This run uses the ASAP7 PDK with modified .lib files. The gates' delay, capacitance and power values were changed, so the results differ from those of the original ASAP7. The other PDK files (.lef, .gds, wire RC) are unchanged.

<file path="src/rtl/modport_dut_pkg.sv">
// Shared definitions for the APB3 register completer.
//   state_e          : APB phase tracked by the completer FSM
//   ADDR_MAX_W       : widest PADDR accepted by the error decoder
//   ID_OFFSET        : word index of the read-only ID register
//   DEFAULT_ID_VALUE : default contents of the ID register
//   is_err()         : transfer error decode (misaligned, out of range,
//                      write to the ID word)
package modport_dut_pkg;

  typedef enum logic [1:0] {
    IDLE   = 2'd0,
    SETUP  = 2'd1,
    ACCESS = 2'd2
  } state_e;

  localparam int unsigned ADDR_MAX_W       = 64;
  localparam int unsigned ID_OFFSET        = 0;
  localparam logic [31:0] DEFAULT_ID_VALUE = 32'hA0B1_0001;

  // addr is the zero-extended byte address; num_regs counts the ID word.
  function automatic logic is_err(input logic [ADDR_MAX_W-1:0] addr,
                                  input logic                  write,
                                  input int unsigned           num_regs);
    logic [ADDR_MAX_W-3:0] idx;
    idx = addr[ADDR_MAX_W-1:2];
    return (addr[1:0] != 2'b00) ||
           (idx >= (ADDR_MAX_W-2)'(num_regs)) ||
           (write && (idx == (ADDR_MAX_W-2)'(ID_OFFSET)));
  endfunction

endpackage

</file>
<file path="src/rtl/modport_dut_regfile.sv">
// Word-addressed register storage for the APB completer.
//   PCLK  : clock
//   rst   : synchronous active-high reset, clears every word
//   we    : write enable (one full word)
//   widx  : write word index
//   wdata : write data
//   ridx  : combinational read word index
//   rdata : combinational read data
module modport_dut_regfile #(
  parameter int NUM_REGS   = 16,
  parameter int DATA_WIDTH = 32,
  parameter int IDX_W      = 4
) (
  input  logic                  PCLK,
  input  logic                  rst,
  input  logic                  we,
  input  logic [IDX_W-1:0]      widx,
  input  logic [DATA_WIDTH-1:0] wdata,
  input  logic [IDX_W-1:0]      ridx,
  output logic [DATA_WIDTH-1:0] rdata
);

  logic [DATA_WIDTH-1:0] mem [NUM_REGS];

  always_ff @(posedge PCLK) begin
    if (rst) begin
      for (int i = 0; i < NUM_REGS; i++) begin
        mem[i] <= '0;
      end
    end else if (we) begin
      mem[widx] <= wdata;
    end
  end

  assign rdata = mem[ridx];

endmodule

</file>
<file path="src/rtl/modport_dut.sv">
// APB3 completer: one read-only ID word at offset 0 followed by
// NUM_REGS-1 read/write scratch words, with programmable wait states.
//   PCLK    : clock (posedge)
//   rst     : synchronous active-high reset
//   PSEL    : completer select
//   PENABLE : access phase
//   PADDR   : byte address
//   PWRITE  : 1 = write, 0 = read
//   PWDATA  : write data
//   PRDATA  : read data, zero unless a good read completes this cycle
//   PREADY  : transfer completes this cycle
//   PSLVERR : error on the completing transfer
module modport_dut
  import modport_dut_pkg::*;
#(
  parameter int                    ADDR_WIDTH  = 32,
  parameter int                    DATA_WIDTH  = 32,
  parameter int                    NUM_REGS    = 16,
  parameter int                    WAIT_CYCLES = 0,
  parameter logic [DATA_WIDTH-1:0] ID_VALUE    = DATA_WIDTH'(DEFAULT_ID_VALUE)
) (
  input  logic                  PCLK,
  input  logic                  rst,
  input  logic                  PSEL,
  input  logic                  PENABLE,
  input  logic [ADDR_WIDTH-1:0] PADDR,
  input  logic                  PWRITE,
  input  logic [DATA_WIDTH-1:0] PWDATA,
  output logic [DATA_WIDTH-1:0] PRDATA,
  output logic                  PREADY,
  output logic                  PSLVERR
);

  localparam int         IDX_W  = $clog2(NUM_REGS);
  localparam logic [3:0] WAIT_Q = 4'(WAIT_CYCLES);

  state_e                state_p0;
  state_e                cur_state;
  logic                  done_p0;
  logic                  rst_p0;
  logic [3:0]            wcnt_p0;

  logic [ADDR_MAX_W-1:0] addr_ext;
  logic [IDX_W-1:0]      idx;
  logic                  err;
  logic                  ready;
  logic                  wr_en;
  logic [DATA_WIDTH-1:0] rdata;

  assign addr_ext = ADDR_MAX_W'(PADDR);
  assign idx      = PADDR[IDX_W+1:2];
  assign err      = is_err(addr_ext, PWRITE, NUM_REGS);

  // Phase of the current bus cycle. SETUP always leads into ACCESS, and an
  // unfinished ACCESS stays there. Otherwise PENABLE high means ACCESS: that
  // covers both entering from IDLE without a SETUP and PENABLE held after a
  // completed transfer, which simply repeats the transfer from wait count 0.
  always_comb begin
    cur_state = IDLE;
    if (PSEL) begin
      if ((state_p0 == SETUP) || ((state_p0 == ACCESS) && !done_p0) || PENABLE) begin
        cur_state = ACCESS;
      end else begin
        cur_state = SETUP;
      end
    end
  end

  // Held low through the reset cycle and the cycle after it so a manager
  // still driving an access phase across reset sees no completion.
  assign ready = PSEL && PENABLE && (wcnt_p0 == WAIT_Q) && !rst && !rst_p0;
  assign wr_en = ready && PWRITE && !err;

  // ---- stage p0: FSM, wait counter, reset delay ----
  always_ff @(posedge PCLK) begin
    rst_p0 <= rst;
    if (rst) begin
      state_p0 <= IDLE;
      done_p0  <= 1'b0;
      wcnt_p0  <= 4'd0;
    end else begin
      state_p0 <= cur_state;
      done_p0  <= ready;
      if ((cur_state == ACCESS) && !ready && !rst_p0) begin
        wcnt_p0 <= wcnt_p0 + 4'd1;
      end else begin
        wcnt_p0 <= 4'd0;
      end
    end
  end

  modport_dut_regfile #(
    .NUM_REGS   (NUM_REGS),
    .DATA_WIDTH (DATA_WIDTH),
    .IDX_W      (IDX_W)
  ) u_regfile (
    .PCLK  (PCLK),
    .rst   (rst),
    .we    (wr_en),
    .widx  (idx),
    .wdata (PWDATA),
    .ridx  (idx),
    .rdata (rdata)
  );

  assign PREADY  = ready;
  assign PSLVERR = ready && err;

  always_comb begin
    PRDATA = '0;
    if (ready && !err && !PWRITE) begin
      PRDATA = (idx == IDX_W'(ID_OFFSET)) ? ID_VALUE : rdata;
    end
  end

endmodule

</file>
<file path="config.mk">
export PLATFORM = asap7
export DESIGN_NAME = modport_dut
export DESIGN_NICKNAME = d
export VERILOG_FILES = /design/src/rtl/modport_dut_pkg.sv /design/src/rtl/modport_dut_regfile.sv /design/src/rtl/modport_dut.sv
export SDC_FILE = /design/constraint.sdc
export NUM_CORES = 1
export LEC_CHECK = 0
export ABC_AREA = 0
export BC_NLDM_LIB_FILES = /design/modified/asap7sc7p5t_AO_RVT_FF_nldm_211120.lib /design/modified/asap7sc7p5t_INVBUF_RVT_FF_nldm_220122.lib /design/modified/asap7sc7p5t_OA_RVT_FF_nldm_211120.lib /design/modified/asap7sc7p5t_SIMPLE_RVT_FF_nldm_211120.lib /design/modified/asap7sc7p5t_SEQ_RVT_FF_nldm_220123.lib
export BUFFER_PORTS_ARGS = -buffer_cell BUFx3_ASAP7_75t_R
export CORE_AREA = 2.5 2.5 43.3 43.5
export CORNER = BC
export CTS_CLUSTER_SIZE = 16
export DETAILED_ROUTE_END_ITERATION = 12
export DIE_AREA = 0 0 45.8 46
export PLACE_DENSITY_LB_ADDON = 0.12
export SETUP_SLACK_MARGIN = 15.0
export SLEW_MARGIN = 20
export SYNTH_ARGS = -nofsm -noshare
export SYNTH_HDL_FRONTEND = slang
export SYNTH_HIERARCHICAL = 1
export SYNTH_MINIMUM_KEEP_SIZE = 0
export SYNTH_SLANG_ARGS = --single-unit
export TNS_END_PERCENT = 30
</file>
<file path="constraint.sdc">
# times in ps, capacitances in fF
create_clock -name PCLK -period 575 [get_ports PCLK]
set_input_delay 57.5 -clock PCLK [delete_from_list [all_inputs] [get_ports PCLK]]
set_output_delay 57.5 -clock PCLK [all_outputs]
set_load 1 [all_outputs]
</file>
<file path="asap7_excerpts/config.mk">
# Some lines of asap7/config.mk
# The design's config.mk overrides what is set with ?=.
export DONT_USE_CELLS          = *x1p*_ASAP7* *xp*_ASAP7*
export DONT_USE_CELLS          += SDF* ICG*
export MIN_ROUTING_LAYER       ?= M2
export MIN_CLK_ROUTING_LAYER   ?= M4
export MAX_ROUTING_LAYER       ?= M7
</file>
<file path="asap7_excerpts/tech.lef">
# Some lines of asap7/lef/asap7_tech_1x_201209.lef
LAYER M1
  TYPE ROUTING ;
  DIRECTION VERTICAL ;
  PITCH 0.036 ;
  WIDTH 0.018 ;
END M1
LAYER M2
  TYPE ROUTING ;
  DIRECTION HORIZONTAL ;
  WIDTH 0.018 ;
  PITCH 0.045 0.036 ;
END M2
LAYER M3
  TYPE ROUTING ;
  DIRECTION VERTICAL ;
  PITCH 0.036 ;
  WIDTH 0.018 ;
END M3
LAYER M4
  TYPE ROUTING ;
  DIRECTION HORIZONTAL ;
  PITCH 0.048 ;
  WIDTH 0.024 ;
END M4
LAYER M5
  TYPE ROUTING ;
  DIRECTION VERTICAL ;
  PITCH 0.048 ;
  WIDTH 0.024 ;
END M5
LAYER M6
  TYPE ROUTING ;
  DIRECTION HORIZONTAL ;
  PITCH 0.064 ;
  WIDTH 0.032 ;
END M6
LAYER M7
  TYPE ROUTING ;
  DIRECTION VERTICAL ;
  PITCH 0.064 ;
  WIDTH 0.032 ;
  TYPE ROUTING ;
  DIRECTION VERTICAL ;
END M7
# Some lines of asap7/lef/asap7sc7p5t_28_R_1x_220121a.lef
SITE asap7sc7p5t
  CLASS CORE ;
  SIZE 0.054 BY 0.270 ;
END asap7sc7p5t
</file>
<file path="asap7_excerpts/setRC.tcl">
# Some lines of asap7/setRC.tcl
# kohm/um and fF/um, for estimates until the routed wires are extracted.
set_layer_rc -layer M2 -resistance 4.62311E-02 -capacitance 1.84542E-01
set_layer_rc -layer M3 -resistance 3.63251E-02 -capacitance 1.53955E-01
set_layer_rc -layer M4 -resistance 2.03083E-02 -capacitance 1.89434E-01
set_layer_rc -layer M5 -resistance 1.93005E-02 -capacitance 1.71593E-01
set_layer_rc -layer M6 -resistance 1.18619E-02 -capacitance 1.76146E-01
set_layer_rc -layer M7 -resistance 1.25311E-02 -capacitance 1.47030E-01
set_wire_rc -signal -resistance 3.23151E-02 -capacitance 1.73323E-01
set_wire_rc -clock -resistance 5.13971E-02 -capacitance 1.44549E-01
</file>
<file path="asap7_excerpts/modified/cells.lib">
/* Modified .lib (not the original ASAP7 values) */
/* An excerpt, not the whole library; the values are the modified ones that the flow read. Cells:
   for some kinds of gate, the type with the most instances after synthesis of the first run. Some
   cells of the worst setup path after layout of the first run are included. Delay tables are given
   for some arcs of that path, cut to the rows and columns near its slews and loads. Of an arc's
   conditions, only those that set its delay on the path are kept. The other tables are samples, cut
   to their first index points. All files have the units and conditions of the first. Everything
   else is left out. */
/* /design/modified/asap7sc7p5t_AO_RVT_FF_nldm_211120.lib (modified) */
library (asap7sc7p5t_AO_RVT_FF_nldm_211120) {
  delay_model : table_lookup;
  capacitive_load_unit (1,ff);
  leakage_power_unit : "1pW";
  time_unit : "1ps";
  voltage_unit : "1V";
  nom_voltage : 0.77;
  lu_table_template (delay_template_7x7_x1) {
    variable_1 : input_net_transition;
    variable_2 : total_output_net_capacitance;
  }
  cell (AO21x1_ASAP7_75t_R) {
    area : 0.08748;
    leakage_power () {
      value : 73.8136;
    }
    pin (Y) {
      direction : output;
      function : "(A1 * A2) + (B)";
      timing () {
        related_pin : "A1";
        timing_sense : positive_unate;
        timing_type : combinational;
        cell_rise (delay_template_7x7_x1) {
          index_1 ("5, 10, 20");
          index_2 ("0.72, 1.44, 2.88");
          values ( \
            "8.98301, 10.6402, 13.6084", \
            "9.62264, 11.2825, 14.2468", \
            "10.6817, 12.3719, 15.3677" \
          );
        }
      }
    }
    pin (A1) {
      direction : input;
      capacitance : 0.638608;
      rise_capacitance : 0.638608;
      fall_capacitance : 0.629945;
    }
    pin (A2) {
      direction : input;
      capacitance : 0.653198;
      rise_capacitance : 0.653198;
      fall_capacitance : 0.653021;
    }
    pin (B) {
      direction : input;
      capacitance : 0.653497;
      rise_capacitance : 0.645623;
      fall_capacitance : 0.653497;
    }
  }
}
/* /design/modified/asap7sc7p5t_INVBUF_RVT_FF_nldm_220122.lib (modified) */
library (asap7sc7p5t_INVBUF_RVT_FF_nldm_211120) {
  lu_table_template (delay_template_7x7_x1) {
    variable_1 : input_net_transition;
    variable_2 : total_output_net_capacitance;
  }
  cell (BUFx2_ASAP7_75t_R) {
    area : 0.0729;
    leakage_power () {
      value : 103.505;
    }
    pin (Y) {
      direction : output;
      function : "A";
    }
    pin (A) {
      direction : input;
      capacitance : 0.444322;
      rise_capacitance : 0.444322;
      fall_capacitance : 0.444064;
    }
  }
  cell (BUFx6f_ASAP7_75t_R) {
    area : 0.1458;
    pin (Y) {
      direction : output;
      function : "A";
      timing () {
        related_pin : "A";
        timing_sense : positive_unate;
        timing_type : combinational;
        cell_fall (delay_template_7x7_x1) {
          index_1 ("80, 160, 320");
          index_2 ("46.08, 92.16");
          values ( \
            "42.2655, 58.8966", \
            "50.8274, 67.3526", \
            "63.4896, 80.0795" \
          );
        }
      }
    }
    pin (A) {
      direction : input;
      capacitance : 1.02653;
      rise_capacitance : 1.02653;
      fall_capacitance : 1.02381;
    }
  }
  cell (INVx1_ASAP7_75t_R) {
    area : 0.04374;
    leakage_power () {
      value : 46.6412;
    }
    pin (Y) {
      direction : output;
      function : "!A";
      timing () {
        related_pin : "A";
        timing_sense : negative_unate;
        timing_type : combinational;
        cell_rise (delay_template_7x7_x1) {
          index_1 ("5, 10, 20");
          index_2 ("0.72, 1.44, 2.88");
          values ( \
            "4.73622, 6.5371, 10.0635", \
            "6.08402, 8.07062, 11.5811", \
            "7.99143, 10.6302, 14.7884" \
          );
        }
      }
    }
    pin (A) {
      direction : input;
      capacitance : 0.69739;
      rise_capacitance : 0.697352;
      fall_capacitance : 0.69739;
    }
  }
}
/* /design/modified/asap7sc7p5t_OA_RVT_FF_nldm_211120.lib (modified) */
library (asap7sc7p5t_OA_RVT_FF_nldm_211120) {
  lu_table_template (delay_template_7x7_x1) {
    variable_1 : input_net_transition;
    variable_2 : total_output_net_capacitance;
  }
  power_lut_template (power_template_7x7_x1) {
    variable_1 : input_transition_time;
    variable_2 : total_output_net_capacitance;
  }
  cell (OA21x2_ASAP7_75t_R) {
    area : 0.10206;
    leakage_power () {
      value : 108.922;
    }
    pin (Y) {
      direction : output;
      function : "(A1 * B) + (A2 * B)";
      internal_power () {
        related_pin : "B";
        when : "(!A1 * A2)";
        rise_power (power_template_7x7_x1) {
          index_1 ("5, 10, 20");
          index_2 ("1.44, 2.88");
          values ( \
            "0.229944, 0.240585", \
            "0.223696, 0.233631", \
            "0.218659, 0.225768" \
          );
        }
      }
    }
    pin (A1) {
      direction : input;
      capacitance : 0.630724;
      rise_capacitance : 0.622322;
      fall_capacitance : 0.630724;
    }
    pin (A2) {
      direction : input;
      capacitance : 0.66146;
      rise_capacitance : 0.66146;
      fall_capacitance : 0.661389;
    }
    pin (B) {
      direction : input;
      capacitance : 0.649047;
      rise_capacitance : 0.649047;
      fall_capacitance : 0.641837;
    }
  }
  cell (OA33x2_ASAP7_75t_R) {
    area : 0.1458;
    pin (Y) {
      direction : output;
      function : "(A1 * B1) + (A1 * B2) + (A1 * B3) + (A2 * B1) + (A2 * B2) + (A2 * B3) + (A3 * B1) + (A3 * B2) + (A3 * B3)";
      timing () {
        related_pin : "A2";
        timing_sense : positive_unate;
        timing_type : combinational;
        when : "(!A1 * !A3 * B1 * !B2 * !B3)";
        cell_rise (delay_template_7x7_x1) {
          index_1 ("10, 20");
          index_2 ("1.44, 2.88");
          values ( \
            "15.8388, 17.9246", \
            "17.37, 19.4497" \
          );
        }
      }
    }
    pin (A1) {
      direction : input;
      capacitance : 0.590102;
      rise_capacitance : 0.589176;
      fall_capacitance : 0.590102;
    }
    pin (A2) {
      direction : input;
      capacitance : 0.560395;
      rise_capacitance : 0.559105;
      fall_capacitance : 0.560395;
    }
    pin (A3) {
      direction : input;
      capacitance : 0.625813;
      rise_capacitance : 0.625813;
      fall_capacitance : 0.618486;
    }
    pin (B1) {
      direction : input;
      capacitance : 0.625094;
      rise_capacitance : 0.617379;
      fall_capacitance : 0.625094;
    }
    pin (B2) {
      direction : input;
      capacitance : 0.60528;
      rise_capacitance : 0.597503;
      fall_capacitance : 0.60528;
    }
    pin (B3) {
      direction : input;
      capacitance : 0.661862;
      rise_capacitance : 0.661862;
      fall_capacitance : 0.661543;
    }
  }
}
/* /design/modified/asap7sc7p5t_SIMPLE_RVT_FF_nldm_211120.lib (modified) */
library (asap7sc7p5t_SIMPLE_RVT_FF_nldm_250407) {
  lu_table_template (delay_template_7x7) {
    variable_1 : input_net_transition;
    variable_2 : total_output_net_capacitance;
  }
  power_lut_template (power_template_7x7) {
    variable_1 : input_transition_time;
    variable_2 : total_output_net_capacitance;
  }
  cell (AND2x2_ASAP7_75t_R) {
    area : 0.08748;
    pin (Y) {
      direction : output;
      function : "(A * B)";
      timing () {
        related_pin : "A";
        timing_sense : positive_unate;
        timing_type : combinational;
        cell_rise (delay_template_7x7) {
          index_1 ("5, 10, 20");
          index_2 ("1.44, 2.88");
          values ( \
            "14.953, 17.5134", \
            "15.9511, 18.509", \
            "17.7323, 20.3038" \
          );
        }
      }
    }
    pin (A) {
      direction : input;
      capacitance : 0.588148;
      rise_capacitance : 0.588148;
      fall_capacitance : 0.576405;
    }
    pin (B) {
      direction : input;
      capacitance : 0.600091;
      rise_capacitance : 0.599185;
      fall_capacitance : 0.600091;
    }
  }
  cell (AND3x1_ASAP7_75t_R) {
    area : 0.08748;
    cell_leakage_power : 83.827;
    leakage_power () {
      value : 83.827;
    }
    pin (Y) {
      direction : output;
      function : "(A * B * C)";
    }
    pin (A) {
      direction : input;
      capacitance : 0.679455;
      rise_capacitance : 0.678519;
      fall_capacitance : 0.679455;
    }
    pin (B) {
      direction : input;
      capacitance : 0.636945;
      rise_capacitance : 0.636945;
      fall_capacitance : 0.625327;
    }
    pin (C) {
      direction : input;
      capacitance : 0.671234;
      rise_capacitance : 0.671234;
      fall_capacitance : 0.658817;
    }
  }
  cell (AND5x1_ASAP7_75t_R) {
    area : 0.11664;
    pin (Y) {
      direction : output;
      function : "(A * B * C * D * E)";
      timing () {
        related_pin : "B";
        timing_sense : positive_unate;
        timing_type : combinational;
        cell_rise (delay_template_7x7) {
          index_1 ("5, 10, 20");
          index_2 ("5.76, 11.52");
          values ( \
            "41.3119, 57.5688", \
            "42.309, 58.5484", \
            "44.3413, 60.5944" \
          );
        }
      }
    }
    pin (A) {
      direction : input;
      capacitance : 0.588412;
      rise_capacitance : 0.586471;
      fall_capacitance : 0.588412;
    }
    pin (B) {
      direction : input;
      capacitance : 0.541881;
      rise_capacitance : 0.541881;
      fall_capacitance : 0.531344;
    }
    pin (C) {
      direction : input;
      capacitance : 0.540411;
      rise_capacitance : 0.540411;
      fall_capacitance : 0.528936;
    }
    pin (D) {
      direction : input;
      capacitance : 0.540076;
      rise_capacitance : 0.540076;
      fall_capacitance : 0.527972;
    }
    pin (E) {
      direction : input;
      capacitance : 0.582821;
      rise_capacitance : 0.582821;
      fall_capacitance : 0.569813;
    }
  }
  cell (NAND2x1_ASAP7_75t_R) {
    area : 0.08748;
    cell_leakage_power : 88.3576;
    leakage_power () {
      value : 88.3576;
    }
    pin (Y) {
      direction : output;
      function : "(!A) + (!B)";
      timing () {
        related_pin : "B";
        timing_sense : negative_unate;
        timing_type : combinational;
        cell_rise (delay_template_7x7) {
          index_1 ("160, 320");
          index_2 ("0.72, 1.44");
          values ( \
            "28.6965, 35.5794", \
            "42.3484, 51.4579" \
          );
        }
      }
      internal_power () {
        related_pin : "B";
        rise_power (power_template_7x7) {
          index_1 ("5, 10");
          index_2 ("0.72, 1.44, 2.88");
          values ( \
            "0.173525, 0.189719, 0.204536", \
            "0.158265, 0.172315, 0.188657" \
          );
        }
      }
    }
    pin (A) {
      direction : input;
      capacitance : 0.992662;
      rise_capacitance : 0.992662;
      fall_capacitance : 0.961685;
    }
    pin (B) {
      direction : input;
      capacitance : 0.994106;
      rise_capacitance : 0.992625;
      fall_capacitance : 0.994106;
    }
  }
  cell (NOR2x1_ASAP7_75t_R) {
    area : 0.08748;
    cell_leakage_power : 33.0285;
    leakage_power () {
      value : 33.0285;
    }
    pin (Y) {
      direction : output;
      function : "(!A * !B)";
      timing () {
        related_pin : "A";
        timing_sense : negative_unate;
        timing_type : combinational;
        cell_rise (delay_template_7x7) {
          index_1 ("5, 10");
          index_2 ("0.72, 1.44, 2.88");
          values ( \
            "5.01103, 6.40619, 9.13493", \
            "5.91112, 7.35081, 10.0932" \
          );
        }
      }
    }
    pin (A) {
      direction : input;
      capacitance : 0.860658;
      rise_capacitance : 0.831673;
      fall_capacitance : 0.860658;
    }
    pin (B) {
      direction : input;
      capacitance : 0.87231;
      rise_capacitance : 0.87231;
      fall_capacitance : 0.870762;
    }
  }
  cell (OR2x2_ASAP7_75t_R) {
    area : 0.08748;
    cell_leakage_power : 123.887;
    leakage_power () {
      value : 123.887;
    }
    pin (Y) {
      direction : output;
      function : "(A) + (B)";
      timing () {
        related_pin : "A";
        timing_sense : positive_unate;
        timing_type : combinational;
        cell_rise (delay_template_7x7) {
          index_1 ("5, 10, 20");
          index_2 ("1.44, 2.88");
          values ( \
            "15.8549, 18.4693", \
            "17.5873, 20.1949", \
            "20.8523, 23.4599" \
          );
        }
      }
    }
    pin (A) {
      direction : input;
      capacitance : 0.43633;
      rise_capacitance : 0.426748;
      fall_capacitance : 0.43633;
    }
    pin (B) {
      direction : input;
      capacitance : 0.434752;
      rise_capacitance : 0.434752;
      fall_capacitance : 0.434318;
    }
  }
  cell (XOR2x2_ASAP7_75t_R) {
    area : 0.16038;
    cell_leakage_power : 138.794;
    leakage_power () {
      value : 138.794;
    }
    pin (Y) {
      direction : output;
      function : "(A * !B) + (!A * B)";
      timing () {
        related_pin : "A";
        timing_sense : non_unate;
        timing_type : combinational;
        cell_rise (delay_template_7x7) {
          index_1 ("5, 10");
          index_2 ("1.44, 2.88");
          values ( \
            "26.2874, 29.2294", \
            "27.9572, 30.9039" \
          );
        }
      }
    }
    pin (A) {
      direction : input;
      capacitance : 0.965951;
      rise_capacitance : 0.891157;
      fall_capacitance : 0.965951;
    }
    pin (B) {
      direction : input;
      capacitance : 1.04929;
      rise_capacitance : 1.04929;
      fall_capacitance : 1.04294;
    }
  }
}
/* /design/modified/asap7sc7p5t_SEQ_RVT_FF_nldm_220123.lib (modified) */
library (asap7sc7p5t_SEQ_RVT_FF_nldm_220123) {
  lu_table_template (delay_template_7x7) {
    variable_1 : input_net_transition;
    variable_2 : total_output_net_capacitance;
  }
  power_lut_template (passive_power_template_7x1) {
    variable_1 : input_transition_time;
  }
  cell (DFFHQNx1_ASAP7_75t_R) {
    area : 0.2916;
    leakage_power () {
      value : 221.526;
    }
    pin (QN) {
      direction : output;
      function : "IQN";
      timing () {
        related_pin : "CLK";
        timing_sense : non_unate;
        timing_type : rising_edge;
        cell_rise (delay_template_7x7) {
          index_1 ("5, 10, 20");
          index_2 ("0.72, 1.44, 2.88");
          values ( \
            "26.3288, 28.9272, 33.1757", \
            "27.5557, 30.1231, 34.3763", \
            "29.5555, 32.1555, 36.4031" \
          );
        }
      }
    }
    pin (CLK) {
      direction : input;
      capacitance : 0.407168;
      rise_capacitance : 0.40361;
      fall_capacitance : 0.407168;
      internal_power () {
        when : "(!D * !QN)";
        fall_power (passive_power_template_7x1) {
          index_1 ("5, 10");
          values ( \
            "0.751836, 0.745767" \
          );
        }
      }
    }
    pin (D) {
      direction : input;
      capacitance : 0.484653;
      rise_capacitance : 0.484653;
      fall_capacitance : 0.48302;
    }
    ff (IQN,IQNN) {
      clocked_on : "CLK";
      next_state : "!D";
    }
  }
}
</file>
(results with the modified .lib)
# Yosys cells after proc, flatten, opt, wreduce, memory -nomap -nowiden
# Memories as Yosys holds them, arrays and structs flattened.
# Cells that the tools add are included.
# op_classes
n_mul	0
order_cmp	1
n_eq_ne	3
n_shift	0
div	0
n_reduce_logical	29
bitwise	1
muxes	12
n_addsub	1
# ops
cell	n
$mux 32	3
$logic_not 62->1	1
$reduce_or 32->1	1
$ge 30x5->1 const B	1
$logic_and 1x1->1	13
$logic_not 4->1	2
$logic_not 1->1	6
$mux 1	6
$add 4x1->4 const B	1
$eq 2x2->1 const B	2
$logic_or 1x1->1	4
$mux 2	2
$mux 4	1
$eq 2x1->1 const B	1
$reduce_bool 2->1	1
$reduce_or 2->1	1
$not 1->1	1
# word_totals
word_cells	52
latch_bits	0
register_bits	8
in_bits	69
memories	1
mem_bits_rw	512
romBits	0
out_inout_bits	34
# mem_list
name	words	width	rd	rd_ports_with_merged_regs	write_ports	line	source
u_regfile.mem	16	32	1	0	16	modport_dut_regfile.sv:23	logic [DATA_WIDTH-1:0] mem [NUM_REGS];

# Longest topological paths before layout
# Gate-level depths: netlist of the first run.
# depth
word_depth	11
depth_mapped	11

# Hierarchy
# The synthesis of the first run kept the hierarchy.
# by_module_without_submodules
module	n_inst	cells_each	area_each_um2	seq_area_each_um2
modport_dut_regfile	1	2986	381.413	149.299
modport_dut	1	100	15.732	2.333

# Least setup slack after synthesis of the first run
# OpenSTA, ideal clock, no wires.
# synth_path
path_kind	input port to flip-flop
from	in PADDR[29]
to	mem u_regfile.mem[4][10]
arrival_ps	299.5
setup_ps	11.6
cell_stages	11
slack_ps	263.9
cell_sequence	OR4x1 -> OR5x1 -> NOR3x2 -> BUFx6f -> AND4x2 -> INVx1 -> OR4x1 -> BUFx3 -> BUFx3 -> OAI22x1 -> OA21x2
# synth_lines
element	line	source
start, declared	modport_dut.sv:26	input logic [ADDR_WIDTH-1:0] PADDR,
end, declared	modport_dut_regfile.sv:23	

# Final worst setup path of the first run
# layout_path
from	in PADDR[2]
to	out PRDATA[4]
# layout_lines
element	line	source
$mem_v2 16x32	n/a	
named net rdata[4]	modport_dut.sv:48	logic [DATA_WIDTH-1:0] rdata;
$mux 32	modport_dut.sv:112	PRDATA = (idx == IDX_W'(ID_OFFSET)) ? ID_VALUE : rdata;
$mux 32	modport_dut.sv:111	if (ready && !err && !PWRITE) begin
end, declared	modport_dut.sv:29	output logic [DATA_WIDTH-1:0] PRDATA,
# The timed path passes the listed nets, and every way through them passes these cells.

# The excerpt's cells in the synthesized netlist of the first run
# synth_cells_by_type
lib_cell	n	area_um2
DFFHQNx1	520	151.632
OA21x2	320	32.659
INVx1	272	11.897
NAND2x1	268	23.445
BUFx2	236	17.204
AND3x1	195	17.059
AO21x1	193	16.884
NOR2x1	192	16.796
OA33x2	64	9.331
AND2x2	37	3.237
OR2x2	13	1.137
BUFx6f	5	0.729
AND5x1	5	0.583
XOR2x2	2	0.321
types not in the excerpt (16)	764	94.231
all cells	3086	397.145

# Slew, load and delay along the final worst setup path of the first run
# Extracted parasitics: loads include the wires, and delays are computed at the effective capacitance, not at the whole load.
# layout_launch
path_kind	input port to output port
port_arrival_ps	57.5
# layout_arcs
lib_cell	arc	edges	wire_delay_in_ps	in_slew_ps	load_fF	cell_delay_ps
BUFx10	A to Y	fall to fall	0.1	0.3	102.90	15.0
BUFx6f	A to Y	fall to fall	65.2	207.3	83.08	48.8
NAND2x1	B to Y	fall to rise	67.8	219.1	0.63	32.8
OA211x2	B to Y	rise to rise	0.1	35.9	1.14	19.6
OA33x2	A2 to Y	rise to rise	0.1	11.0	1.42	15.9
AND2x2	A to Y	rise to rise	0.2	8.0	1.00	14.7
AND5x1	B to Y	rise to rise	0.1	7.2	1.26	29.0
BUFx3	A to Y	rise to rise	0.2	16.8	1.69	13.8
# layout_path_end
arrival_ps	381.2
required_ps	517.5
slack_ps	136.3

(results with the modified .lib)
==> results of run 1 <==
==> state kept, by name (all words and copies together), names as in the netlist <==
name / count
u_regfile/mem: 512
wcnt_p0: 4
done_p0: 1
rst_p0: 1
state_p0: 2
==> cell type report <==
type | instances | area, um^2 | area share, %
Clock inverter | 6 | 0.7144 | 0.1761
Multi-Input combinational cell | 1925 | 201.4 | 49.65
Inverter | 272 | 11.91 | 2.936
Tap cell | 378 | 11.02 | 2.717
Sequential cell | 520 | 151.6 | 37.38
Timing Repair Buffer | 166 | 16.39 | 4.039
Clock buffer | 47 | 12.61 | 3.109
==> worst max path at each step <==
stage | start | endpoint | slack (ps) | depth (start not counted)
floorplan | PADDR[29] | u_regfile/mem[4][10] | 264 | 11
global placement | PADDR[3] | PRDATA[21] | 160 | 9
detailed placement | PADDR[3] | PRDATA[21] | 159 | 9
CTS | PADDR[3] | PRDATA[21] | 158 | 9
global route | PADDR[2] | PRDATA[4] | 132 | 8
finish | PADDR[2] | PRDATA[4] | 136 | 8
==> stage by stage <==
stage               setup WS, ps  instances
floorplan                  263.9       3086
global placement           160.3       3256
detailed placement         158.5       3256
CTS                        158.1       3311
global route               132.1       3314
finish                     136.3       3314
==> placed cells by master, fill, tap and decap left out, drive strengths merged <==
master	count
NOR2	192
OR3	3
OR2	13
DFFHQN	520
AND2	37
INV	277
XOR2	2
OA33	64
AND3	195
BUF	213
AND4	13
NOR3	2
AOI21	1
OA211	258
OA21	320
CKINVDC	1
NAND2	268
OAI21	257
OR4	7
OR5	10
AO21	193
OAI22	64
AND5	26
==> cell families (layout without fill, tap and decap cells) <==
| group | Yosys count | in the layout | synth area share, % |
|---|---|---|---|
| flip-flops | 520 | 520 | 38.18 |
| XOR/XNOR | 2 | 2 | 0.08077 |
| buffers and inverters | 641 | 491 | 11.18 |
| AND/OR/NAND/NOR | 766 | 766 | 18.23 |
| AO/OA/AOI/OAI | 1157 | 1157 | 32.33 |
==> where the power goes <==
| group | internal [mW] | total (mW) | switching (mW) |
|---|---|---|---|
| Clock | 0.687 | 1.14 | 0.457 |
| Sequential | 1.41 | 1.41 | 0.000381 |
| Combinational | 0.0967 | 0.263 | 0.166 |
| Total | 2.20 | 2.82 | 0.623 |
==> metal layers <==
metal	part of all wire (%)	vias up
M4	6.2	111
M5	2.0	0
M3	47	1290
M6	0	0
M1	-	10320
M7	0	-
M2	45	16550
==> repair_timing <==
action / CTS / global route
hold buffers: 2 / 0
endpoints found under the setup margin: 0 / 0
hold endpoints to repair: 2 / 0
==> impl_metrics.yaml, run 1 <==
placed_design:
  dp_hpwl_mm: 7.095
  place_area_um2: 391.3
  io_buffer_count: 102
  gp_congestion: 0.5380
power:
  power.leakage_nw: 317.9
  power.density_nw_per_um2: 6951
  total_power_mw: 2.820
  peakVddDrop_mv: 2.434
status:
  status: "complete, no violations"
setup_path:
  path_cells: "BUFx10 -> BUFx6f -> NAND2x1 -> OA211x2 -> OA33x2 -> AND2x2 -> AND5x1 -> BUFx3"
  end_kind: "output pin"
  r2r_end: "u_regfile/mem[6][6]"
  cpLargestDelayFamily: "buffers and inverters"
  crit_buf_inv: 3
  r2r_start: "wcnt_p0[0]"
  crit_type: "in2out"
  arrival_ps: 381
  reg2reg_depth: 7
  reg2reg_slack_ps: 212
  max_stage_delay_ps: 49
  path_max_fanout: 106
  cpMaxStageDelayCell: "BUFx6f"
  critPathRequiredTime_ps: 518
  cp-start-kind: "input pin"
floorplan:
  chipHeight_um: 46
  start_util_pct: 23.92
  io_pins: 103
  die_area_um2: 2107
  die_w_um: 45.80
  core_region_area_um2: 1660
  rows: 151
sta:
  fin_skew_ps: 5.997
  hold_viol: 0
  fmax_mhz: 2279
  tns_ps: 0
  timing.final.crit_share_pct: 76.30
  drv_slew: 0
  worst_pin_slew_ps: 228.6
  finalCriticalPeriod_ps: 438.7
  fin_hold_ws_ps: 13.99
  slew_headroom_pct: 28.58
  setup_viol: 0
  rsz0062_at_grt: "false"
cts:
  cts_inserted_buffers: 39
  path_clk_slew_ps: 9
  clock-sinks: 520
  cts_tree: "built"
  cts_setup_buffers: 0
  root_buffer: "BUFx8"
  htree_levels: 2
  clk_latency_ps: 65
  cts_buffer_depth: 3
  cts_resized: 0
global_route:
  grt_pass1_wl_mm: 17.27
  grt_use_total_pct: 6.795
  grtUsagem2_pct: 16.67
  m4_usage_pct: 1.510
  grt_overflow: 0
  grt_max_degree: 107
  grt_pass1_vias: 24870
  grt-busiest-layer: "M2"
  m3_usage_pct: 13.56
yosys:
  yosys_register_bits: 520
  yosysSeqAreaShare_pct: 38.18
  postSynth.asyncResetShare_pct: 0
  syn_nets: 3155
  synth_cells: 3086
  yosysMostFrequentCell: "DFFHQNx1"
  synth_ff_type: "DFFHQNx1"
  avgSynthCellArea_um2: 0.1287
  synth_top_area_cell: "DFFHQNx1"
  yosysUniqueCellTypes: 30
  netlist.area_leader.share_pct: 38.18
  synthTopCellsByArea: "DFFHQNx1, OA21x2, OA211x2"
  synthesis.area_um2: 397.1
  ys_warn_count: 33
  synth.top_cells.by_count: "DFFHQNx1, OA21x2, INVx1"
run:
  cap_viol_max_count: 0
routing:
  avgRoutedWirePerCell_um: 3.750
  wl_m2_mm: 5.581
  first_pass_iters: 4
  via_per_inst: 8.530
  antenna_left: 0
  drcViolationCount: 0
  vias: 28270
  routed-wl-m3_mm: 5.820
  wl_mm: 12.43
  wl_m4_um: 772
  drt_iter0_markers: 602
final_layout:
  area_growth_pct: 2.155
  fillers: 7121
  drive_gt1_share_pct: 32.63
  antenna_cells: 0
  postLayoutCoreUtil_pct: 24.44
  final_area_um2: 405.7
  num-nets-final: 2993
worst_hold_path:
  worst_hold_path_type: "in2reg"
  min_to: "rst_p0"
  min_from: "rst"
  worstHoldPathCells: 2
No activity file was read; power rests on OpenSTA's default activity.
==> inputs of run 2 (changes only) <==
--- a/config.mk
+++ b/config.mk
@@ -5,14 +5,14 @@
 export SDC_FILE = /design/constraint.sdc
 export NUM_CORES = 1
 export LEC_CHECK = 0
-export ABC_AREA = 0
+export ABC_AREA = 1
 export BC_NLDM_LIB_FILES = /design/modified/asap7sc7p5t_AO_RVT_FF_nldm_211120.lib /design/modified/asap7sc7p5t_INVBUF_RVT_FF_nldm_220122.lib /design/modified/asap7sc7p5t_OA_RVT_FF_nldm_211120.lib /design/modified/asap7sc7p5t_SIMPLE_RVT_FF_nldm_211120.lib /design/modified/asap7sc7p5t_SEQ_RVT_FF_nldm_220123.lib
 export BUFFER_PORTS_ARGS = -buffer_cell BUFx3_ASAP7_75t_R
-export CORE_AREA = 2.5 2.5 43.3 43.5
+export CORE_AREA = 2.5 2.5 43.8 44
 export CORNER = BC
 export CTS_CLUSTER_SIZE = 16
 export DETAILED_ROUTE_END_ITERATION = 12
-export DIE_AREA = 0 0 45.8 46
+export DIE_AREA = 0 0 46.3 46.5
 export PLACE_DENSITY_LB_ADDON = 0.12
 export SETUP_SLACK_MARGIN = 15.0
 export SLEW_MARGIN = 20
==> constraint.sdc (replaced) <==
# times in ps, capacitances in fF
create_clock -name PCLK -period 390 [get_ports PCLK]
set_input_delay 39 -clock PCLK [delete_from_list [all_inputs] [get_ports PCLK]]
set_output_delay 39 -clock PCLK [all_outputs]
set_load 1 [all_outputs]
(results with the modified .lib)
==> run 2 against run 1 <==
  * Sequential cell count unchanged
  * Hold slack got worse by 4.9 ps
  * Critical endpoint is now PRDATA[1]
  * Synthesized area grew 2.2%
  * Synthesized cell count is 3.4% higher
  * Clock skew decreased by 1.2 ps
  * Power grew 52%
  * Via count fell by 6.7%
  * Routed wire length up 3.2%
  * Die area is 2.2% higher
==> impl_metrics.yaml, run 2 <==
status:
  status: "complete, no violations"
cts:
  path_clk_slew_ps: 8
  cts_resized: 0
  cts_inserted_buffers: 39
  htree_levels: 2
  clock-sinks: 520
  cts_tree: "built"
  clk_latency_ps: 63
  root_buffer: "BUFx8"
  cts_buffer_depth: 3
sta:
  worst_pin_slew_ps: 185.4
  fin_skew_ps: 4.802
  finalCriticalPeriod_ps: 315.2
  fin_hold_ws_ps: 9.131
  fmax_mhz: 3172
  timing.final.crit_share_pct: 80.83
  tns_ps: 0
  drv_slew: 0
  hold_viol: 0
  rsz0062_at_grt: "false"
  setup_viol: 0
  fin_ws_ps: 74.76
  slew_headroom_pct: 42.07
yosys:
  synth_top_area_cell: "DFFHQNx1"
  yosysUniqueCellTypes: 32
  yosys_register_bits: 520
  netlist.area_leader.share_pct: 37.36
  synth_ff_type: "DFFHQNx1"
  ys_warn_count: 33
  avgSynthCellArea_um2: 0.1272
  synthTopCellsByArea: "DFFHQNx1, OAI21x1, NOR2x1"
  synthesis.area_um2: 405.9
  postSynth.asyncResetShare_pct: 0
  yosysSeqAreaShare_pct: 37.36
  syn_nets: 3259
  synth_cells: 3190
  synth.top_cells.by_count: "INVx1, DFFHQNx1, NOR2x1"
  yosysMostFrequentCell: "INVx1"
final_layout:
  largest_reg_flops: 512
  area_growth_pct: 4.055
  finalNonFillerCells: 3581
  num-nets-final: 3256
  top_regs: "u_regfile/mem x512, wcnt_p0 x4, state_p0 x2"
  layout_common_cells: "INVx1, DFFHQNx1, NOR2x1"
  drive_gt1_share_pct: 17.16
  final_common_cell: "INVx1"
  largest_register: "u_regfile/mem"
  antenna_cells: 0
global_route:
  grt_pass1_vias: 23600
  grt_use_total_pct: 6.955
  grt_overflow: 0
  grt_pass1_wl_mm: 17.54
  grt_max_degree: 67
floorplan:
  core_region_area_um2: 1693
  io_pins: 103
  die_w_um: 46.30
  rows: 152
  die_area_um2: 2153
  chipHeight_um: 46.50
  start_util_pct: 23.97
routing:
  vias: 26380
  antenna_left: 0
  wl_mm: 12.82
  first_pass_iters: 4
  avgRoutedWirePerCell_um: 3.581
  drcViolationCount: 0
  via_per_inst: 7.366
  drt_iter0_markers: 231
power:
  peakVddDrop_mv: 3.496
  power.leakage_nw: 298.7
  power.density_nw_per_um2: 10140
placed_design:
  pre_cts_slack_ps: 75.29
  gp_congestion: 0.5334
  io_buffer_count: 102
  dp_hpwl_mm: 7.748
  dpl.cell_count: 3484
setup_path:
  crit_type: "reg2out"
  cp.depth: 8
  cpMaxStageDelayCell: "DFFHQNx1"
  reg2reg_depth: 13
  r2r_start: "wcnt_p0[0]"
  max_stage_delay_ps: 33
  arrival_ps: 276
  cp-start-kind: "flip-flop"
  reg2reg_slack_ps: 107
  path_max_fanout: 17
  r2r_end: "u_regfile/mem[10][9]"
  path_cells: "NAND2x1 -> NOR3x1 -> NAND2x2 -> NOR3x2 -> INVx6 -> BUFx3 -> NOR3x1 -> BUFx3"
  end_kind: "output pin"
  cpLargestDelayFamily: "simple AND/OR/NAND/NOR gates"
  critPathRequiredTime_ps: 351
  crit_buf_inv: 3
worst_hold_path:
  worstHoldPathCells: 3
  worst_hold_path_type: "in2reg"
  min_from: "rst"
  min_to: "rst_p0"
run:
  cap_viol_max_count: 0
==> run 2: report_power, final <==
group	total, mW	internal [mW]	switching [mW]
Sequential	2.08	2.08	0.000388
Clock	1.68	1.00	0.676
Combinational	0.519	0.170	0.350
Total	4.28	3.26	1.03
==> run 2: kinds of logic (layout without fill, tap and decap cells) <==
| logic type | Yosys count | after routing | synth area share, % |
|---|---|---|---|
| AOI/OAI and AO/OA | 1029 | 1029 | 31.04 |
| xor gates and xnor gates | 2 | 2 | 0.07903 |
| and+or+nand+nor | 623 | 623 | 15.47 |
| DFF | 520 | 520 | 37.36 |
| buffers and inverters | 1016 | 1026 | 16.05 |
==> run 2: worst max-delay path by stage <==
stage                     slack (ps)        from                     to
after floorplan                  158    PADDR[5]  u_regfile/mem[10][10]
after global placement            77    PADDR[3]   u_regfile/mem[2][11]
after detailed placement          75    PADDR[3]   u_regfile/mem[2][11]
after CTS                         65  wcnt_p0[0]              PRDATA[1]
after global routing              53  wcnt_p0[0]              PRDATA[1]
final                             75  wcnt_p0[0]              PRDATA[1]
==> run 2: repair_timing <==
item / in CTS / in global routing
endpoints found under the hold margin: 427 / 0
setup buffers: 0 / 0
hold buffers: 43 / 0
==> run 2: cell type report <==
| class | count | area, um^2 |
|---|---|---|
| timing repair buffer | 237 | 22.21 |
| fill | 7582 | 1271 |
| clock inverter | 6 | 0.5249 |
| sequential | 520 | 151.6 |
| clock buffer | 48 | 12.57 |
| tap | 381 | 11.11 |
| multi-input combinational | 1654 | 189.1 |
| inverter | 735 | 35.18 |
==> run 2: worst min-delay path, delay by kind of cell <==
family / cells / cell delay [ps]
buffers and inverters: 3 / 37
==> run 2: layer usage <==
metal / share of wire (%) / track usage (%) / up-vias / wire (um)
M1: - / - / 10070 / -
M2: 46 / 17.13 / 15490 / 5927
M3: 47 / 14.02 / 713 / 6073
M4: 4.9 / 1.537 / 107 / 628
M5: 1.5 / 0.8685 / 2 / 193
M6: 0 / 0 / 0 / 0
M7: 0 / 0 / - / 0
==> run 2: through the flow <==
step / total power, mW / cell area [um^2] / util [%]
3_3_place_gp: 2.656 / 406.1 / 23.99
3_5_place_dp: 2.654 / 406.1 / 23.99
4_1_cts: 4.324 / 422.4 / 24.94
6_report: 4.284 / 422.4 / 24.94
2_1_floorplan: 2.568 / 405.9 / -
5_1_grt: 4.402 / 422.4 / 24.94
==> inputs of run 3 (changes only) <==
==> constraint.sdc (replaced) <==
# times in ps, capacitances in fF
create_clock -name PCLK -period 280 [get_ports PCLK]
set_input_delay 28 -clock PCLK [delete_from_list [all_inputs] [get_ports PCLK]]
set_output_delay 28 -clock PCLK [all_outputs]
set_load 1 [all_outputs]
(results with the modified .lib)
==> run 3 against run 2 <==
  * Hold slack hardly changed
  * Routed wire length up 4.2%
  * Critical endpoint is now PRDATA[3]
  * Via count grew 3.4%
  * Critical path depth grew 3
  * Largest cell class unchanged
  * Worst setup slack got worse by 49 ps
  * Clock power is 42% higher
  * Sequential cell count did not move
  * Final cell count is 3.6% higher
  * Register-to-register slack worse by 81 ps
  * Critical path type is now in2out
  * Non-clock buffer count is 130 higher
  * Clock-buffer cell count grew 3
  * Sequential share of layout area down 1.1 points
==> impl_metrics.yaml, run 3 (synthesis results as in run 2) <==
status:
  status: "complete, no violations"
global_route:
  grt_max_degree: 47
  grt_overflow: 0
  grt_use_total_pct: 7.293
  grt_pass1_vias: 24520
  grt_pass1_wl_mm: 18.39
sta:
  worst_pin_slew_ps: 174.5
  finalCriticalPeriod_ps: 254.1
  rsz0062_at_grt: "true"
  setup_viol: 0
  drv_slew: 0
  fin_skew_ps: 4.569
  slew_headroom_pct: 45.48
  timing.final.crit_share_pct: 90.73
  fmax_mhz: 3936
  tns_ps: 0
  hold_viol: 0
final_layout:
  area_growth_pct: 7.195
  layout_common_cells: "INVx1, DFFHQNx1, NOR2x1"
  top_regs: "u_regfile/mem x512, wcnt_p0 x4, state_p0 x2"
  finalNonFillerCells: 3711
  drive_gt1_share_pct: 20.39
  largest_reg_flops: 512
  num-nets-final: 3386
  final_common_cell: "INVx1"
  antenna_cells: 0
  largest_register: "u_regfile/mem"
setup_path:
  end_kind: "output pin"
  max_stage_delay_ps: 23
  cpMaxStageDelayCell: "OAI21x1"
  cp-start-kind: "input pin"
  path_max_fanout: 41
  cpLargestDelayFamily: "buffers and inverters"
  arrival_ps: 226
  crit_buf_inv: 4
  critPathRequiredTime_ps: 252
  crit_type: "in2out"
  path_cells: "BUFx6f -> BUFx6f -> OAI21x1 -> NOR2x1 -> OAI21x1 -> AOI21x1 -> NOR2x1 -> INVx1 -> NAND2x1 -> NOR3x2 -> BUFx3"
power:
  power.density_nw_per_um2: 13930
  p_clk_share_pct: 39.4
  p_int_mw: 4.634
  p_sw_mw: 1.426
  p_seq_share_pct: 47.9
  switching_share_pct: 23.53
  peakVddDrop_mv: 4.446
  power.leakage_nw: 313.3
  combPwrFrac_pct: 12.7
  total_power_mw: 6.061
routing:
  first_pass_iters: 4
  wl_mm: 13.36
  vias: 27270
  avgRoutedWirePerCell_um: 3.601
  antenna_left: 0
  via_per_inst: 7.347
  drcViolationCount: 0
  drt_iter0_markers: 299
cts:
  cts_buffer_depth: 3
  clk_latency_ps: 63
  cts_tree: "built"
  cts_inserted_buffers: 39
  path_clk_slew_ps: 10
  clock-sinks: 520
  htree_levels: 2
  root_buffer: "BUFx8"
floorplan:
  io_pins: 103
  die_w_um: 46.30
  core_region_area_um2: 1693
  start_util_pct: 23.97
  die_area_um2: 2153
  chipHeight_um: 46.50
  rows: 152
placed_design:
  dp_hpwl_mm: 8.208
  io_buffer_count: 102
  gp_congestion: 0.5446
  dpl.cell_count: 3523
run:
  cap_viol_max_count: 0
worst_hold_path:
  worst_hold_path_type: "in2reg"
## run 3: metrics by stage
step | util (%) | hold WS [ps] | worst slack, ps | cell area (um^2)
2_1_floorplan | - | 20.83 | 56.25 | 405.9
3_3_place_gp | 24.27 | 26.58 | 15.28 | 410.9
3_5_place_dp | 24.27 | 26.67 | 16.49 | 410.9
4_1_cts | 25.67 | 0.4343 | 16.44 | 434.6
5_1_grt | 25.70 | 1.862 | 12.31 | 435.1
6_report | 25.70 | 9.158 | 25.94 | 435.1
## run 3: worst min-delay path, stage by stage
cell,delay (ps)
BUFx2,9
BUFx2,11
BUFx3,14
NAND2x1,12
OAI21x1,5
## run 3: final timing paths
| check | start | to | slack, ps | cells past startpoint |
|---|---|---|---|---|
| max | PADDR[2] | PRDATA[3] | 26 | 11 |
| min | PWDATA[10] | u_regfile/mem[3][10] | 9 | 5 |
| max reg2reg | wcnt_p0[1] | u_regfile/mem[2][9] | 26 | 14 |
| min reg2reg | u_regfile/mem[15][13] | u_regfile/mem[15][13] | 27 | 1 |
## run 3: power groups by stage
| stage | logic [mW] | registers [mW] | clock network (mW) |
|---|---|---|---|
| global placement | 0.731 | 2.98 | 0 |
| CTS | 0.778 | 2.91 | 2.45 |
| floorplan | 0.596 | 2.98 | 0 |
| finish | 0.768 | 2.90 | 2.39 |
| global route | 0.810 | 2.89 | 2.53 |
| detailed placement | 0.728 | 2.98 | 0 |
## run 3: final cells by class
class                   count  area, um^2
inverters                 735       35.25
multi-input cells        1654       189.1
fillers                  7821        1258
clock buffers              51       13.33
repair buffers            367       34.47
flip-flops and latches    520       151.6
clock inverters             3      0.1750
well taps                 381       11.11
## run 3: timing repair
action | in CTS | in global routing
resized for setup | 5 | 8
cloned | 1 | 0
pin swaps | 4 | 2
hold buffers | 122 | 0
setup buffers | 9 | 2
endpoints found under the setup margin | 32 | 23
hold endpoints to repair | 518 | 0
## run 3: layer usage
layer	part of all wire, %	vias up	GRT usage [%]	wire length (um)
M1	-	10330	-	-
M2	47	16070	18.48	6339
M3	47	752	14.53	6253
M4	4.3	112	1.302	569
M5	1.5	0	0.8849	200
M6	0	0	0	0
M7	0	-	0	0
